==> config.mk <==
export PLATFORM = asap7
export DESIGN_NAME = owire_pad_master
export DESIGN_NICKNAME = d
export VERILOG_FILES = /design/src/rtl/owire_pad_pkg.sv /design/src/rtl/owire_sync2.sv /design/src/rtl/owire_pad_master.sv
export SDC_FILE = /design/constraint.sdc
export NUM_CORES = 1
export LEC_CHECK = 0
export BUFFER_PORTS_ARGS = -buffer_cell BUFx2_ASAP7_75t_R
export CORE_MARGIN = 1
export CORE_UTILIZATION = 35
export CORNER = BC
export CTS_CLUSTER_SIZE = 25
export DETAILED_ROUTE_END_ITERATION = 10
export SYNTH_ARGS = -nofsm -noshare
export SYNTH_HDL_FRONTEND = slang
export SYNTH_SLANG_ARGS = --single-unit
export TNS_END_PERCENT = 100
==> constraint.sdc <==
# times in ps, capacitances in fF
create_clock -name CLK -period 341 [get_ports CLK]
set_input_delay 68.2 -clock CLK [delete_from_list [all_inputs] [get_ports CLK]]
set_output_delay 68.2 -clock CLK [all_outputs]
set_load 0.5 [all_outputs]
==> src/rtl/owire_pad_pkg.sv <==
// Shared op codes, FSM encoding and default bus timing for the single-wire pad master.
package owire_pad_pkg;

  typedef enum logic [1:0] {
    OP_RESET = 2'b00,
    OP_WRITE = 2'b01,
    OP_READ  = 2'b10,
    OP_NOP   = 2'b11
  } op_t;

  typedef enum logic [1:0] {
    ST_IDLE = 2'b00,
    ST_SLOT = 2'b01,
    ST_DONE = 2'b10
  } state_t;

  localparam int DEF_CLKS_PER_US = 50;
  localparam int DEF_RST_LOW_US  = 480;
  localparam int DEF_RST_SMP_US  = 550;
  localparam int DEF_RST_TOT_US  = 960;
  localparam int DEF_SLOT_US     = 70;
  localparam int DEF_WR1_LOW_US  = 6;
  localparam int DEF_WR0_LOW_US  = 60;
  localparam int DEF_RD_LOW_US   = 6;
  localparam int DEF_RD_SMP_US   = 14;

endpackage

==> src/rtl/owire_sync2.sv <==
// Two-flop synchronizer for an asynchronous single-bit input, with selectable reset value.
module owire_sync2 #(
  parameter logic RST_VAL = 1'b1
) (
  input  logic clk,
  input  logic rst_n,
  input  logic d,
  output logic q
);

  logic meta;

  always_ff @(posedge clk) begin
    if (!rst_n) begin
      meta <= RST_VAL;
      q    <= RST_VAL;
    end else begin
      meta <= d;
      q    <= meta;
    end
  end

endmodule

==> src/rtl/owire_pad_master.sv <==
// Single-wire bus master: runs one timed reset/write/read slot per accepted command
// and drives the pad buffer open-drain (data tied low, tristate enable toggled).
module owire_pad_master
  import owire_pad_pkg::*;
#(
  parameter int CLKS_PER_US = DEF_CLKS_PER_US,
  parameter int RST_LOW_US  = DEF_RST_LOW_US,
  parameter int RST_SMP_US  = DEF_RST_SMP_US,
  parameter int RST_TOT_US  = DEF_RST_TOT_US,
  parameter int SLOT_US     = DEF_SLOT_US,
  parameter int WR1_LOW_US  = DEF_WR1_LOW_US,
  parameter int WR0_LOW_US  = DEF_WR0_LOW_US,
  parameter int RD_LOW_US   = DEF_RD_LOW_US,
  parameter int RD_SMP_US   = DEF_RD_SMP_US
) (
  input  logic       CLK,
  input  logic       RST_N,
  input  logic       cmd_valid,
  output logic       cmd_ready,
  input  logic [1:0] cmd_op,
  input  logic       cmd_bit,
  output logic       rsp_valid,
  output logic       rsp_bit,
  output logic       busy,
  output logic       PAD_I,
  output logic       PAD_T,
  input  logic       PAD_O
);

  localparam int US_W = $clog2(RST_TOT_US + 1);
  localparam int PS_W = $clog2(CLKS_PER_US);

  typedef logic [US_W-1:0] us_t;
  typedef logic [PS_W-1:0] ps_t;

  localparam us_t RST_LOW = us_t'(RST_LOW_US);
  localparam us_t RST_SMP = us_t'(RST_SMP_US);
  localparam us_t RST_TOT = us_t'(RST_TOT_US);
  localparam us_t SLOT    = us_t'(SLOT_US);
  localparam us_t WR1_LOW = us_t'(WR1_LOW_US);
  localparam us_t WR0_LOW = us_t'(WR0_LOW_US);
  localparam us_t RD_LOW  = us_t'(RD_LOW_US);
  localparam us_t RD_SMP  = us_t'(RD_SMP_US);
  localparam ps_t PS_LAST = ps_t'(CLKS_PER_US - 1);

  if (CLKS_PER_US < 2) begin : g_bad_clks
    $error("owire_pad_master: CLKS_PER_US must be at least 2");
  end
  if (!(RST_LOW_US < RST_SMP_US && RST_SMP_US < RST_TOT_US)) begin : g_bad_rst
    $error("owire_pad_master: reset timing needs low < sample < total");
  end
  if (!(RD_LOW_US < RD_SMP_US && RD_SMP_US < SLOT_US)) begin : g_bad_rd
    $error("owire_pad_master: read timing needs low < sample < slot");
  end
  if (!(WR0_LOW_US < SLOT_US) || !(SLOT_US <= RST_TOT_US)) begin : g_bad_wr
    $error("owire_pad_master: write-0 low time must fit inside the slot");
  end

  state_t state;
  op_t    op_q;
  logic   bit_q;
  ps_t    presc;
  us_t    us_cnt;
  logic   smp_bit;
  logic   pad_sync;

  us_t    low_len;
  us_t    smp_pt;
  us_t    tot_len;
  logic   do_smp;
  logic   presc_wrap;
  us_t    us_nxt;

  owire_sync2 #(.RST_VAL(1'b1)) u_sync (
    .clk   (CLK),
    .rst_n (RST_N),
    .d     (PAD_O),
    .q     (pad_sync)
  );

  always_comb begin
    low_len = '0;
    smp_pt  = '0;
    tot_len = SLOT;
    do_smp  = 1'b0;
    case (op_q)
      OP_RESET: begin
        low_len = RST_LOW;
        smp_pt  = RST_SMP;
        tot_len = RST_TOT;
        do_smp  = 1'b1;
      end
      OP_WRITE: low_len = bit_q ? WR1_LOW : WR0_LOW;
      OP_READ: begin
        low_len = RD_LOW;
        smp_pt  = RD_SMP;
        do_smp  = 1'b1;
      end
      default: ;
    endcase
    presc_wrap = (presc == PS_LAST);
    us_nxt     = presc_wrap ? us_cnt + 1'b1 : us_cnt;
  end

  always_ff @(posedge CLK) begin
    if (!RST_N) begin
      state     <= ST_IDLE;
      op_q      <= OP_NOP;
      bit_q     <= 1'b0;
      presc     <= '0;
      us_cnt    <= '0;
      smp_bit   <= 1'b0;
      PAD_T     <= 1'b1;
      cmd_ready <= 1'b1;
      rsp_valid <= 1'b0;
      rsp_bit   <= 1'b0;
    end else begin
      case (state)
        ST_IDLE: begin
          if (cmd_valid) begin
            op_q      <= op_t'(cmd_op);
            bit_q     <= cmd_bit;
            presc     <= '0;
            us_cnt    <= '0;
            smp_bit   <= 1'b0;
            cmd_ready <= 1'b0;
            if (op_t'(cmd_op) == OP_NOP) begin
              state     <= ST_DONE;
              rsp_valid <= 1'b1;
              rsp_bit   <= 1'b0;
            end else begin
              state <= ST_SLOT;
              PAD_T <= 1'b0;
            end
          end
        end
        ST_SLOT: begin
          if (presc_wrap) begin
            presc  <= '0;
            us_cnt <= us_cnt + 1'b1;
          end else begin
            presc <= presc + 1'b1;
          end
          // Presence is an active-low answer, so the reset slot stores the inverted line.
          if (do_smp && us_cnt == smp_pt && presc == '0)
            smp_bit <= (op_q == OP_RESET) ? ~pad_sync : pad_sync;
          if (presc_wrap && us_cnt == tot_len - 1'b1) begin
            state     <= ST_DONE;
            PAD_T     <= 1'b1;
            rsp_valid <= 1'b1;
            rsp_bit   <= smp_bit;
          end else begin
            // Registered enable: decide from the counter value of the coming cycle.
            PAD_T <= !(us_nxt < low_len);
          end
        end
        ST_DONE: begin
          state     <= ST_IDLE;
          rsp_valid <= 1'b0;
          rsp_bit   <= 1'b0;
          cmd_ready <= 1'b1;
        end
        default: begin
          state     <= ST_IDLE;
          PAD_T     <= 1'b1;
          cmd_ready <= 1'b1;
          rsp_valid <= 1'b0;
          rsp_bit   <= 1'b0;
        end
      endcase
    end
  end

  assign busy  = ~cmd_ready;
  assign PAD_I = 1'b0;

endmodule

# == Yosys cells after proc, flatten, opt, wreduce, memory -nomap -nowiden ==
# Cells that the tools add are included.
# totals
word_cells,81
ff_bits,28
out_inout_bits,6
in_bits,7
# classes
mux,32
eq_ne,13
reduce_logical,16
n_bitwise,4
magnitude_cmp,1
addsub,3
# ops
cell,count
one-hot mux 10 bit (2 select lines),2
2-to-1 mux 10 bit,3
one-hot mux 9 bit (3 select lines),1
equality test 10 bit,2
2-to-1 mux 6 bit,3
2-to-1 mux 1 bit,13
one-hot mux 6 bit (2 select lines),1
adder 10 x 1 -> 10 bit (second input constant),1
< comparator 10 bit,1
inequality test 2 bit (second input constant),5
subtractor 10 x 1 -> 10 bit (second input constant),1
AND reduction 3 bit,3
one-hot mux 1 bit (2 select lines),4
AND reduction 2 bit,4
adder 6 x 1 -> 6 bit (second input constant),1
equality test 2 bit (second input constant),3
equality test 6 bit (second input constant),1
logical NOT 6 bit,1
2-to-1 mux 2 bit,3
equality test 2 x 1 -> 1 bit (second input constant),2
logical NOT 2 bit,2
NOT 1 bit,4
one-hot mux 2 bit (2 select lines),1
logical AND 1 bit,3
4 further kinds,4

# == Logic depth before layout (Yosys ltp) ==
# Gate-level depths: netlist (run 1).
# logic_depth
word_depth,7
depth_mapped,8
mapped_depth_nobuf,7

# == Cells and area by module ==
# Synthesis (run 1) repeated with hierarchy kept, for this count alone.
# unflattened
cells_unflattened,244
area_unflattened_um2,28.402
# modules_own_cells
module,area_each_um2,n_inst,cells_each,seq_area_each_um2
owire_pad_master,27.425,1,238,7.582
owire_sync2,0.977,1,6,0.583

# == Least setup slack after synthesis (run 1) ==
# Ideal clock, no wire load.
# synth_timing
path_kind,reg-to-reg
start,register presc[0]
end,register PAD_T
stages_incl_launch_ff,9
required_time_ps,334.1
setup_time_ps,6.9
path_slack_ps,95.1
arrival_ps,239.0
synth_period_minus_slack_ps,245.9
n_path_buf,1
path_cell_list,DFFHQNx1 -> BUFx6f -> OR4x2 -> OR5x2 -> OR3x1 -> XNOR2x1 -> OR4x1 -> OA22x2 -> OA21x2
# synth_via
elab_chain_cells,6
elab_cells_between_ends,7
classes_between,order compare (1); eq/ne (1); mux (3); reduce/logical (2)
# synth_lines
item,line_no,source
from (decl),owire_pad_master.sv:62,ps_t presc;
from (signal assigned),owire_pad_master.sv:142,presc <= presc + 1'b1;
equality test 6 bit (*),owire_pad_master.sv:101,presc_wrap = (presc == PS_LAST);
2-to-1 mux 10 bit,-,
< comparator 10 bit,owire_pad_master.sv:154,PAD_T <= !(us_nxt < low_len);
logical NOT 1 bit,owire_pad_master.sv:154,
2-to-1 mux 1 bit (*),owire_pad_master.sv:147,if (presc_wrap && us_cnt == tot_len - 1'b1) begin
one-hot mux 1 bit (3 select lines) (*),owire_pad_master.sv:118,case (state)
to (signal assigned),owire_pad_master.sv:154,
to (decl),owire_pad_master.sv:26,"output logic PAD_T,"
# Every way passes the cells marked *; elsewhere a longest branch is shown, timed or not.
# A chain may end at the register's enable or synchronous reset.

# == Final worst setup path (run 1) ==
# Ends and elaborated chain as after synthesis.

==> results.md, run 1 <==
* Portion of synthesized cell area occupied by the leading cell type at about 30%
* CP delay by family, top: simple AND/OR/NAND/NOR gates
* Cell breakdown of the critical path: OR4x2, OR5x2, OR3x1, XNOR2x1, OR4x1, OA22x2, OA21x2
* Share of the cycle needed by the critical path after routing at between 70 and 80%
* Final Skew at 3.73 ps
* Total Nets Final at approximately 230
* Final WL at just under 500 µm
* Total nets after synthesis at around 230
* Clock slew at reported path FFs at between 30 and 40 ps
* Setup violations, final at 0
* Proportion of power drawn by flip-flops and latches at a little over half
* Static Leak at about 18 nW
* Detail Route M4 WL at 36 µm
* Antenna Nets Post-Route at 0
* Required time worst endpoint at ~380 ps
* CTS Hold Buffers Added at 0
* Clock Sink Count at 28
* Global placement routability congestion at ~0.53
* Placement Setup Slack at 78.0 ps
* Max IR drop VDD at between 2 and 3 mV
* Wire length the detailed router placed on M2 at around 210 µm
* Number of vias after detailed routing at approximately 1900
* Overall power after layout at around 260 µW
* Hold WC Path Type: register to register
* Switching portion of total power at 30.9%
* Std-Cell Core Area at 75.1 µm²
* Register area share after synthesis at 30.4%
* Port-buffer cells at 11
* Setup TNS Final at 0 ps
* Number of instances in the synthesized netlist at approximately 220
* Count of pins over their slew limit at 0
* Post-synthesis async set-or-reset flop share at 0%
* Combinational power share at about a quarter
* Final antenna diode count at 0
* Drt first-iter violations at 71
* Internal power at roughly 180 µW
* Floorplan die width at about 11 µm
* Leading cell type in the layout, fill and taps excluded: DFFHQNx1_ASAP7_75t_R
* Synth Warn # at 1
* Filler-free cell count of the finished design at around 290
* Net Sw Power at ~80 µW
* Later-pin clock latency in the skew report at 40 ps
* Number of synthesized register bits at 28
* Most used cells in the layout excluding fill and tap cells: 28 x DFFHQNx1_ASAP7_75t_R, 22 x INVx1_ASAP7_75t_R, 19 x OA21x2_ASAP7_75t_R
* Synth top area cells: DFFHQNx1_ASAP7_75t_R 30%, OA21x2_ASAP7_75t_R 7.2%, NAND2x1_ASAP7_75t_R 5.5%
* RSZ-0062 raised after global routing: false
* M3 wire length at ~230 µm
* Fmax at roughly 3.8 GHz
* Fill cell count at between 300 and 400
* Number of search-and-repair iterations in the first detailed-routing pass at 2
* Max cap viols at 0
* Average cell area after synthesis at roughly 0.12 µm²
* Post-Place Cells at between 200 and 300
* Largest fanout on the critical path at 9
* Max-Slew Margin vs Limit at between 70% and 80%
* HPWL after detailed placement at 353 µm
* CTS tree: done
* Maximum number of pins on one net before global-route repair at 22
* Top cell type by total area after synthesis: DFFHQNx1_ASAP7_75t_R
* Number of different library cells in the post-synthesis netlist at 33
* Remaining routing DRC violations at 0
* Growth of design area from synthesis to finish at 6.89%
* Number of instances resized during post-cts repair at 0
* Worst setup margin at around 77 ps
* Final critical-path required period at around 260 ps
* Tightest Pin Transition at around 93 ps
* Floorplan row count at 32
* Endpoint class of the critical path: register
* Maximum single-stage delay on the critical path at about 62 ps
* Global-route total usage across every layer at 5.42%
* Starting density of the core at a little over a third
* Buffer type at the clock tree root: BUFx2_ASAP7_75t_R
* Die boundary height at 10.8 µm
* Total buffers and inverters traversed by the critical path at 0
* Post-synthesis instance area at between 20 and 30 µm²
* Layout cell share with drive strength beyond 1 at between 30% and 40%
* Setup bufs post-CTS at 0
* Final Hold Violating Endpoints at 0
* Data arrival time of the critical path at around 300 ps
* Run status: finished clean
* Vias per std cell at about 6.6
* Type of the worst setup path: register to register
* Clk pwr share at a little over a fifth
* Total die area at 116 µm²
* Pwr/cell area at between 8000 and 9000 nW/µm²
* CP max-delay cell: DFFHQNx1_ASAP7_75t_R
* Final core area utilization at 38.2%
* First-pass GRT wire length at about 790 µm
* Number of I/O pins at 13
* Total global routing overflow at 0
* H-tree levels at 1
* Ys flop type: DFFHQNx1_ASAP7_75t_R
* Final routed wire length divided by cell count at around 1.7 µm
* Kind of start point of the critical path: register
* Number of global-route vias before repair at 1726
* Inserted Clock Buffers at 3
* Deepest clock path buffer count at 2
[cells in the mapped netlist (all sizes together), types with 3 or more instances]
master,count
AND4,4
OR3,18
AOI21,3
OA21,19
OR2,5
OAI21,6
AND2,8
BUF,14
AND5,3
DFFHQN,28
AO21,16
AND3,13
INV,22
OR5,3
NOR2,10
OA211,7
XNOR2,10
NAND2,17
OR4,5
[state kept, by name (all words and copies together), names as in the netlist]
| register | flops |
|---|---|
| PAD_T | 1 |
| bit_q | 1 |
| cmd_ready | 1 |
| op_q | 2 |
| presc | 6 |
| rsp_bit | 1 |
| rsp_valid | 1 |
| smp_bit | 1 |
| state | 2 |
| u_sync.meta | 1 |
| u_sync.q | 1 |
| us_cnt | 10 |
[final timing paths]
kind                                from                   to  slack [ps]  cells after the start
setup reg to reg   presc[0]$_SDFFE_PN0P_   PAD_T$_SDFFE_PN1P_          77                      7
hold reg to reg   u_sync.meta$_SDFF_PN1_  u_sync.q$_SDFF_PN1_          32                      1
setup / recovery   presc[0]$_SDFFE_PN0P_   PAD_T$_SDFFE_PN1P_          77                      7
hold / removal    u_sync.meta$_SDFF_PN1_  u_sync.q$_SDFF_PN1_          32                      1
[power groups by stage]
stage	combinational [mW]	sequential (mW)	clock, mW
after floorplan	0.0560	0.141	0
after global placement	0.0609	0.144	0
after detailed placement	0.0610	0.144	0
after CTS	0.0612	0.139	0.0561
after global routing	0.0637	0.140	0.0588
final	0.0610	0.139	0.0550
[cells by family after synthesis]
| family | after synthesis | synth area share (%) |
|---|---|---|
| AOI/OAI and AO/OA | 60 | 24.1 |
| xor gates and xnor gates | 10 | 6.02 |
| and+or+nand+nor | 89 | 31.6 |
| DFF | 28 | 30.4 |
| buffers and inverters | 36 | 7.70 |
| other | 1 | 0.163 |
[routing by layer]
| metal | up-vias | track usage, % | part of all wire, % |
|---|---|---|---|
| M2 | 1041 | 12.8 | 43 |
| M4 | 6 | 1.69 | 7.4 |
| M6 | 0 | 0 | 0 |
| M7 | - | 0 | 0 |
| M5 | 0 | 1.08 | 1.6 |
| M1 | 783 | - | - |
| M3 | 77 | 10.7 | 48 |
[area by class of cell]
class	instances	area, µm²	share of cell area [%]
clock inverter	1	0.0729	0.254
sequential	28	8.16	28.4
tap	64	1.87	6.50
multi-input combinational	159	16.6	57.8
timing repair buffer	11	0.802	2.79
tie	1	0.0437	0.152
clock buffer	3	0.219	0.761
inverter	22	0.962	3.35
[metrics by stage]
step | cell area, µm² | hold slack [ps]
after floorplan | 26.9 | 30.4
after global placement | 28.4 | 30.5
after detailed placement | 28.4 | 30.9
after CTS | 28.7 | 32.9
after global routing | 28.7 | 34.6
final | 28.7 | 32.4
[worst register-to-register path: stages (launching register included)]
cell                  delay [ps]
DFFHQNx1_ASAP7_75t_R          62
OR4x2_ASAP7_75t_R             46
OR5x2_ASAP7_75t_R             50
OR3x1_ASAP7_75t_R             30
XNOR2x1_ASAP7_75t_R           20
OR4x1_ASAP7_75t_R             27
OA22x2_ASAP7_75t_R            19
OA21x2_ASAP7_75t_R            12
(Power assumes the default switching activity.)
==> run 2, diff against run 1 <==
--- a/config.mk
+++ b/config.mk
@@ -5,6 +5,7 @@
 export SDC_FILE = /design/constraint.sdc
 export NUM_CORES = 1
 export LEC_CHECK = 0
+export ABC_AREA = 1
 export BUFFER_PORTS_ARGS = -buffer_cell BUFx2_ASAP7_75t_R
 export CORE_MARGIN = 1
 export CORE_UTILIZATION = 35
==> constraint.sdc (replaced) <==
# times in ps, capacitances in fF
create_clock -name CLK -period 240 [get_ports CLK]
set_input_delay 48 -clock CLK [delete_from_list [all_inputs] [get_ports CLK]]
set_output_delay 48 -clock CLK [all_outputs]
set_load 0.5 [all_outputs]
==> run 2 against run 1 <==
Effect of this change: sequential cell count unchanged; combinational power rose by 92%; first-iteration DRC count fell by 35%; clock skew up 0.98 ps; synthesized area up 19%; setup slack lost 65 ps; wire length grew 26%; critical path type unchanged; critical endpoint unchanged; highest routed layer unchanged.
==> results.md, run 2 <==
* Average cell area after synthesis at 0.115 µm² (was 0.120 µm²)
* Final core area utilization at 39.0% (was 38.2%)
* FF-to-FF End: PAD_T$_SDFFE_PN1P_ (unchanged)
* Data arrival time of the critical path at 259 ps (was 306 ps)
* Global-route total usage across every layer at 5.71% (was 5.42%)
* Worst Hold Launch: cmd_bit (was u_sync.meta$_SDFF_PN1_)
* Synth Warn # at 1 (unchanged)
* Reg2Reg Launch Point: presc[1]$_SDFFE_PN0P_ (was presc[0]$_SDFFE_PN0P_)
* Number of instances resized during post-cts repair at 0 (unchanged)
* Post-route design area at 35.0 µm² (was 28.7 µm²)
* Final Skew at 4.71 ps (was 3.73 ps)
* Number of synthesized register bits at 28 (unchanged)
* Synthesized-area fraction occupied by xor and xnor cells at 2.56% (was 6.02%)
* Final antenna diode count at 0 (unchanged)
* Maximum single-stage delay on the critical path at 60 ps (was 62 ps)
* Fmax at 4.40 GHz (was 3.79 GHz)
* Count of pins over their slew limit at 0 (unchanged)
* Number of search-and-repair iterations in the first detailed-routing pass at 2 (unchanged)
* Hold EP: bit_q$_SDFFE_PN0P_ (was u_sync.q$_SDFF_PN1_)
* Max-Slew Margin vs Limit at 76.0% (was 70.9%)
* Post-synthesis share of cell area spent on and, or, nand and nor gates at 36.2% (was 31.6%)
* Remaining routing DRC violations at 0 (unchanged)
* Post-Place Cells at 359 (was 285)
* Final routed wire length divided by cell count at 1.69 µm (about the same)
* Total global routing overflow at 0 (unchanged)
* Synthesized-area fraction occupied by adder cells at 0% (unchanged)
* Run status: finished clean (unchanged)
* Largest fanout on the critical path at 10 (was 9)
* HPWL after detailed placement at 477 µm (was 353 µm)
* H-tree levels at 1 (unchanged)
* CTS tree: done (unchanged)
* Port-buffer cells at 11 (unchanged)
* Total die area at 133 µm² (was 116 µm²)
* Std-Cell Core Area at 89.8 µm² (was 75.1 µm²)
* Total nets after synthesis at 283 (was 231)
* Setup TNS Final at 0 ps (unchanged)
* Worst hold-check slack at 18.2 ps (was 32.4 ps)
* Final Hold Violating Endpoints at 0 (unchanged)
* Reg2reg path depth at 10 (was 7)
* Later-pin clock latency in the skew report at 41 ps (was 40 ps)
* Endpoint class of the critical path: register (unchanged)
* Setup bufs post-CTS at 0 (unchanged)
* Static Leak at 22.0 nW (was 17.8 nW)
* Vias per std cell at 6.28 (was 6.60)
* Register area share after synthesis at 25.6% (was 30.4%)
* Inserted Clock Buffers at 3 (unchanged)
* Compound-cell area share of the yosys netlist at 25.4% (was 24.1%)
* Most used cells in the layout excluding fill and tap cells: 37 x INVx1_ASAP7_75t_R, 35 x NOR2x1_ASAP7_75t_R, 28 x DFFHQNx1_ASAP7_75t_R (was 28 x DFFHQNx1_ASAP7_75t_R, 22 x INVx1_ASAP7_75t_R, 19 x OA21x2_ASAP7_75t_R)
* Top cell type by total area after synthesis: DFFHQNx1_ASAP7_75t_R (unchanged)
* Number of I/O pins at 13 (unchanged)
* Synth top area cells: DFFHQNx1_ASAP7_75t_R 26%, NOR2x1_ASAP7_75t_R 9.6%, AO21x1_ASAP7_75t_R 6.9% (was DFFHQNx1_ASAP7_75t_R 30%, OA21x2_ASAP7_75t_R 7.2%, NAND2x1_ASAP7_75t_R 5.5%)
* Die boundary height at 11.5 µm (was 10.8 µm)
* Most frequent cell after synthesis: INVx1_ASAP7_75t_R (was DFFHQNx1_ASAP7_75t_R)
* Largest registers: us_cnt: 10 flops, presc: 6 flops (unchanged)
* Number of vias after detailed routing at 2281 (was 1907)
* Number of different library cells in the post-synthesis netlist at 36 (was 33)
* Number of instances in the synthesized netlist at 276 (was 224)
* Worst setup margin at 12.5 ps (was 77.2 ps)
* CTS Hold Buffers Added at 0 (unchanged)
* CP max-delay cell: DFFHQNx1_ASAP7_75t_R (unchanged)
* Post-synthesis async set-or-reset flop share at 0% (unchanged)
* Max reg flops at 10 (unchanged)
* Fill cell count at 451 (was 399)
* Portion of synthesized cell area occupied by the leading cell type at 25.6% (was 30.4%)
* Setup violations, final at 0 (unchanged)
* Layout cell share with drive strength beyond 1 at 28.0% (was 31.6%)
* Drt first-iter violations at 46 (was 71)
* Register with the highest flop count: us_cnt (unchanged)
* Total Nets Final at 301 (was 233)
* Floorplan row count at 35 (was 32)
* Kind of start point of the critical path: register (unchanged)
* Clock Sink Count at 28 (unchanged)
* Required time worst endpoint at 271 ps (was 383 ps)
* RSZ-0062 raised after global routing: false (unchanged)
* Hold WC Path Type: input port to register (was register to register)
* Pwr/cell area at 11200 nW/µm² (was 8880 nW/µm²)
* Internal reg-to-reg setup slack at 12 ps (was 77 ps)
* Maximum number of pins on one net before global-route repair at 23 (was 22)
* Cell breakdown of the critical path: NAND2x2, NOR3x2, NAND2x2, NOR2x1, NAND2x1, XOR2x1, NOR2x1, NAND2x1, AOI21x1, OAI21x1 (was OR4x2, OR5x2, OR3x1, XNOR2x1, OR4x1, OA22x2, OA21x2)
* Max cap viols at 0 (unchanged)
* Final WL at 613 µm (was 488 µm)
* Share of the cycle needed by the critical path after routing at 94.8% (was 77.4%)
* Global placement routability congestion at 0.551 (was 0.528)
* Max IR drop VDD at 2.79 mV (was 2.72 mV)
* Leading cell type in the layout, fill and taps excluded: INVx1_ASAP7_75t_R (was DFFHQNx1_ASAP7_75t_R)
* Ys flop type: DFFHQNx1_ASAP7_75t_R (unchanged)
* Placement Setup Slack at 17.2 ps (was 78.0 ps)
* Combinational family with the most area after synthesis: simple AND/OR/NAND/NOR gates (unchanged)
* Overall power after layout at 391 µW (was 255 µW)
* Post-synthesis instance area at 31.8 µm² (was 26.9 µm²)
* Filler-free cell count of the finished design at 363 (was 289)
* Tightest Pin Transition at 76.9 ps (was 93.1 ps)
* Floorplan die width at 11.5 µm (was 10.8 µm)
* Growth of design area from synthesis to finish at 9.89% (was 6.89%)
* Clock slew at reported path FFs at 39 ps (was 38 ps)
* Antenna Nets Post-Route at 0 (unchanged)
* Buffer type at the clock tree root: BUFx2_ASAP7_75t_R (unchanged)
* Final critical-path required period at 228 ps (was 264 ps)
* Number of cells on the worst hold path at 2 (was 1)
* Type of the worst setup path: register to register (unchanged)
* Starting density of the core at 35.5% (was 35.8%)
* First-pass GRT wire length at 998 µm (was 788 µm)
* DP Area at 34.7 µm² (was 28.4 µm²)
* Number of global-route vias before repair at 2154 (was 1726)
* Deepest clock path buffer count at 2 (unchanged)
* List of most frequent post-synthesis cells: 37 x INVx1_ASAP7_75t_R, 35 x NOR2x1_ASAP7_75t_R, 28 x DFFHQNx1_ASAP7_75t_R (was 28 x DFFHQNx1_ASAP7_75t_R, 22 x INVx1_ASAP7_75t_R, 19 x OA21x2_ASAP7_75t_R)
-- run 2: cell types whose count changed after synthesis, sizes merged, moves of 8 or more --
cell	previous run	this run
NOR2	10	38
INV	22	43
OR3	18	0
AOI21	3	18
OA21	19	5
AND2	8	19
AO21	16	25
XNOR2	10	2
-- run 2: cell type report --
cell class	instances	area, µm²	area share (%)
multi-input combinational	193	20.4	58.4
sequential	28	8.16	23.3
inverter	43	2.08	5.96
tap	70	2.04	5.83
timing repair buffer	24	1.94	5.54
clock buffer	3	0.219	0.625
clock inverter	1	0.0729	0.208
tie	1	0.0437	0.125
-- run 2: cells by family after synthesis --
kind of cell / count (synthesis)
flops: 28
simple gates: 112
buf+inv: 54
other cells: 1
xor+xnor: 5
compound gates: 76
-- run 2: worst max-delay path: cells and delay by family (launching register included) --
kind | cells | cell delay [ps]
AO/OA/AOI/OAI | 2 | 18
flip-flops | 1 | 60
XOR/XNOR | 1 | 20
AND/OR/NAND/NOR | 7 | 116
-- run 2: per-layer routing --
metal  vias up  wire length [µm]  global-route usage [%]  part of all wire (%)
M1         937                 -                       -                     -
M4          12                37                   0.987                   6.0
M3          71               307                    11.6                    50
M2        1261               256                    13.6                    42
M6           0                 0                       0                     0
M7           -                 0                       0                     0
M5           0                12                    1.33                   2.0
-- run 2: where the power goes --
group / leakage [nW] / switching (mW) / internal, mW
sequential: 4.43 / 0.00635 / 0.189
combinational: 17.4 / 0.0676 / 0.0490
clock: 0.179 / 0.0591 / 0.0199
total: 22.0 / 0.133 / 0.258
-- run 2: worst max-delay path by stage --
stage,start,to,slack [ps],cells after the start
2_1_floorplan,us_cnt[1]$_SDFFE_PN0P_,PAD_T$_SDFFE_PN1P_,27,11
3_3_place_gp,presc[5]$_SDFFE_PN0P_,PAD_T$_SDFFE_PN1P_,20,11
3_5_place_dp,presc[5]$_SDFFE_PN0P_,PAD_T$_SDFFE_PN1P_,17,11
4_1_cts,presc[5]$_SDFFE_PN0P_,PAD_T$_SDFFE_PN1P_,14,11
5_1_grt,presc[1]$_SDFFE_PN0P_,PAD_T$_SDFFE_PN1P_,5,10
6_report,presc[1]$_SDFFE_PN0P_,PAD_T$_SDFFE_PN1P_,12,10
==> run 3, diff against run 2 <==
--- a/config.mk
+++ b/config.mk
@@ -7,6 +7,7 @@
 export LEC_CHECK = 0
 export ABC_AREA = 1
 export BUFFER_PORTS_ARGS = -buffer_cell BUFx2_ASAP7_75t_R
+export CORE_ASPECT_RATIO = 1.2
 export CORE_MARGIN = 1
 export CORE_UTILIZATION = 35
 export CORNER = BC
==> run 3 against run 2 <==
Effect of this change: count of clock-buffer cells in the layout is the same; critical path type unchanged; clock power shrank 11%; combinational power is essentially flat.
==> results.md, run 3 (same netlist as run 2, synthesis figures left out) <==
* Starting density of the core at 35.9% (was 35.5%)
* FF-to-FF End: PAD_T$_SDFFE_PN1P_ (unchanged)
* Hold EP: u_sync.meta$_SDFF_PN1_ (was bit_q$_SDFFE_PN0P_)
* Share of the cycle needed by the critical path after routing at 94.1% (was 94.8%)
* Std-Cell Core Area at 88.6 µm² (was 89.8 µm²)
* Largest registers: us_cnt: 10 flops, presc: 6 flops (unchanged)
* Global-route total usage across every layer at 6.11% (was 5.71%)
* DP Area at 34.8 µm² (was 34.7 µm²)
* CTS Hold Buffers Added at 0 (unchanged)
* Vias per std cell at 6.32 (was 6.28)
* Overall power after layout at 382 µW (was 391 µW)
* First-pass GRT wire length at 1040 µm (was 998 µm)
* Port-buffer cells at 11 (unchanged)
* Clock Sink Count at 28 (unchanged)
* Max IR drop VDD at 2.49 mV (was 2.79 mV)
* Final routed wire length divided by cell count at 1.76 µm (was 1.69 µm)
* CTS tree: done (unchanged)
* Register with the highest flop count: us_cnt (unchanged)
* Final antenna diode count at 0 (unchanged)
* Floorplan die width at 10.7 µm (was 11.5 µm)
* Tightest Pin Transition at 78.6 ps (was 76.9 ps)
* Kind of start point of the critical path: register (unchanged)
* H-tree levels at 1 (unchanged)
* Leading cell type in the layout, fill and taps excluded: INVx1_ASAP7_75t_R (unchanged)
* Total die area at 133 µm² (about the same)
* Setup violations, final at 0 (unchanged)
* Die boundary height at 12.4 µm (was 11.5 µm)
* Reg2Reg Launch Point: presc[5]$_SDFFE_PN0P_ (was presc[1]$_SDFFE_PN0P_)
* Placement Setup Slack at 17.3 ps (was 17.2 ps)
* Number of search-and-repair iterations in the first detailed-routing pass at 3 (was 2)
* Required time worst endpoint at 270 ps (was 271 ps)
* Final WL at 645 µm (was 613 µm)
* Buffer type at the clock tree root: BUFx2_ASAP7_75t_R (unchanged)
* Maximum single-stage delay on the critical path at 59 ps (was 60 ps)
* Layout cell share with drive strength beyond 1 at 27.5% (was 28.0%)
* HPWL after detailed placement at 508 µm (was 477 µm)
* Endpoint class of the critical path: register (unchanged)
* Floorplan row count at 38 (was 35)
* CP max-delay cell: DFFHQNx1_ASAP7_75t_R (unchanged)
* Remaining routing DRC violations at 0 (unchanged)
* Largest fanout on the critical path at 10 (unchanged)
* Count of pins over their slew limit at 0 (unchanged)
* Internal reg-to-reg setup slack at 14 ps (was 12 ps)
* Post-route design area at 35.0 µm² (about the same)
* Worst setup margin at 14.1 ps (was 12.5 ps)
* Number of vias after detailed routing at 2320 (was 2281)
* Deepest clock path buffer count at 2 (unchanged)
* Total global routing overflow at 0 (unchanged)
* Number of I/O pins at 13 (unchanged)
* Final Skew at 5.04 ps (was 4.71 ps)
* Growth of design area from synthesis to finish at 9.93% (was 9.89%)
* Data arrival time of the critical path at 256 ps (was 259 ps)
* Max cap viols at 0 (unchanged)
* Final Hold Violating Endpoints at 0 (unchanged)
* Number of cells on the worst hold path at 2 (unchanged)
* Setup TNS Final at 0 ps (unchanged)
* Final critical-path required period at 226 ps (was 228 ps)
* Hold WC Path Type: input port to register (unchanged)
* Cell breakdown of the critical path: INVx3, NAND2x2, NOR3x2, NAND2x2, NOR2x1, NAND2x1, XOR2x1, NOR2x1, NAND2x1, AOI21x1, OAI21x1 (was NAND2x2, NOR3x2, NAND2x2, NOR2x1, NAND2x1, XOR2x1, NOR2x1, NAND2x1, AOI21x1, OAI21x1)
* Max reg flops at 10 (unchanged)
* Most used cells in the layout excluding fill and tap cells: 37 x INVx1_ASAP7_75t_R, 35 x NOR2x1_ASAP7_75t_R, 28 x DFFHQNx1_ASAP7_75t_R (unchanged)
* Total Nets Final at 300 (was 301)
* Number of global-route vias before repair at 2175 (was 2154)
* Run status: finished clean (unchanged)
* Pwr/cell area at 10900 nW/µm² (was 11200 nW/µm²)
* Setup bufs post-CTS at 0 (unchanged)
* Maximum number of pins on one net before global-route repair at 15 (was 23)
* Reg2reg path depth at 11 (was 10)
* Fmax at 4.43 GHz (was 4.40 GHz)
* Global placement routability congestion at 0.583 (was 0.551)
* Inserted Clock Buffers at 3 (unchanged)
* Number of instances resized during post-cts repair at 0 (unchanged)
* Static Leak at 21.8 nW (was 22.0 nW)
* Type of the worst setup path: register to register (unchanged)
* Later-pin clock latency in the skew report at 40 ps (was 41 ps)
* Drt first-iter violations at 33 (was 46)
* Antenna Nets Post-Route at 0 (unchanged)
* Worst Hold Launch: PAD_O (was cmd_bit)
* Clock slew at reported path FFs at 33 ps (was 39 ps)
* Worst hold-check slack at 21.2 ps (was 18.2 ps)
* Max-Slew Margin vs Limit at 75.4% (was 76.0%)
* RSZ-0062 raised after global routing: false (unchanged)
[run 3: changes by cell type in the layout (fill, tap and decap cells not counted), sizes merged]
cell / before / now
INV: 44 / 43
BUF: 27 / 26
[run 3: area by class of cell]
class                           count  area [µm²]
Clock buffer                        3       0.219
Fill cell                         486        53.6
Inverter                           43        2.08
Multi-Input combinational cell    193        20.4
Sequential cell                    28        8.16
Tap cell                           76        2.22
Tie cell                            1      0.0437
Timing Repair Buffer               23        1.85
[run 3: worst max-delay path by stage]
stage	from	endpoint	slack (ps)
after detailed placement	presc[5]$_SDFFE_PN0P_	PAD_T$_SDFFE_PN1P_	17
after CTS	presc[5]$_SDFFE_PN0P_	PAD_T$_SDFFE_PN1P_	16
after global routing	presc[5]$_SDFFE_PN0P_	PAD_T$_SDFFE_PN1P_	4
final	presc[5]$_SDFFE_PN0P_	PAD_T$_SDFFE_PN1P_	14
after global placement	presc[5]$_SDFFE_PN0P_	PAD_T$_SDFFE_PN1P_	20
after floorplan	us_cnt[1]$_SDFFE_PN0P_	PAD_T$_SDFFE_PN1P_	27
[run 3: worst max-delay path, delay by kind of cell, from the launching register on]
| family | cells | cell delay [ps] |
|---|---|---|
| simple gates | 7 | 106 |
| flops | 1 | 59 |
| xor+xnor | 1 | 20 |
| compound gates | 2 | 17 |
| buf+inv | 1 | 11 |
[run 3: per-layer routing]
layer	wire (µm)	vias to the layer above	track usage (%)
M1	-	935	-
M2	255	1274	13.2
M3	347	99	13.9
M4	33	12	0.900
M5	9	0	1.18
M6	0	0	0
M7	0	-	0
[run 3: through the flow]
| step | cells | util [%] |
|---|---|---|
| after global routing | 367 | 39.5 |
| after CTS | 367 | 39.5 |
| after global placement | 364 | 39.2 |
| after detailed placement | 364 | 39.2 |
| after floorplan | 276 | - |
| final | 367 | 39.5 |
[run 3: report_power, final]
| group | switching (mW) | internal [mW] |
|---|---|---|
| registers | 0.00855 | 0.189 |
| logic | 0.0663 | 0.0485 |
| clock network | 0.0531 | 0.0173 |
| total | 0.128 | 0.254 |
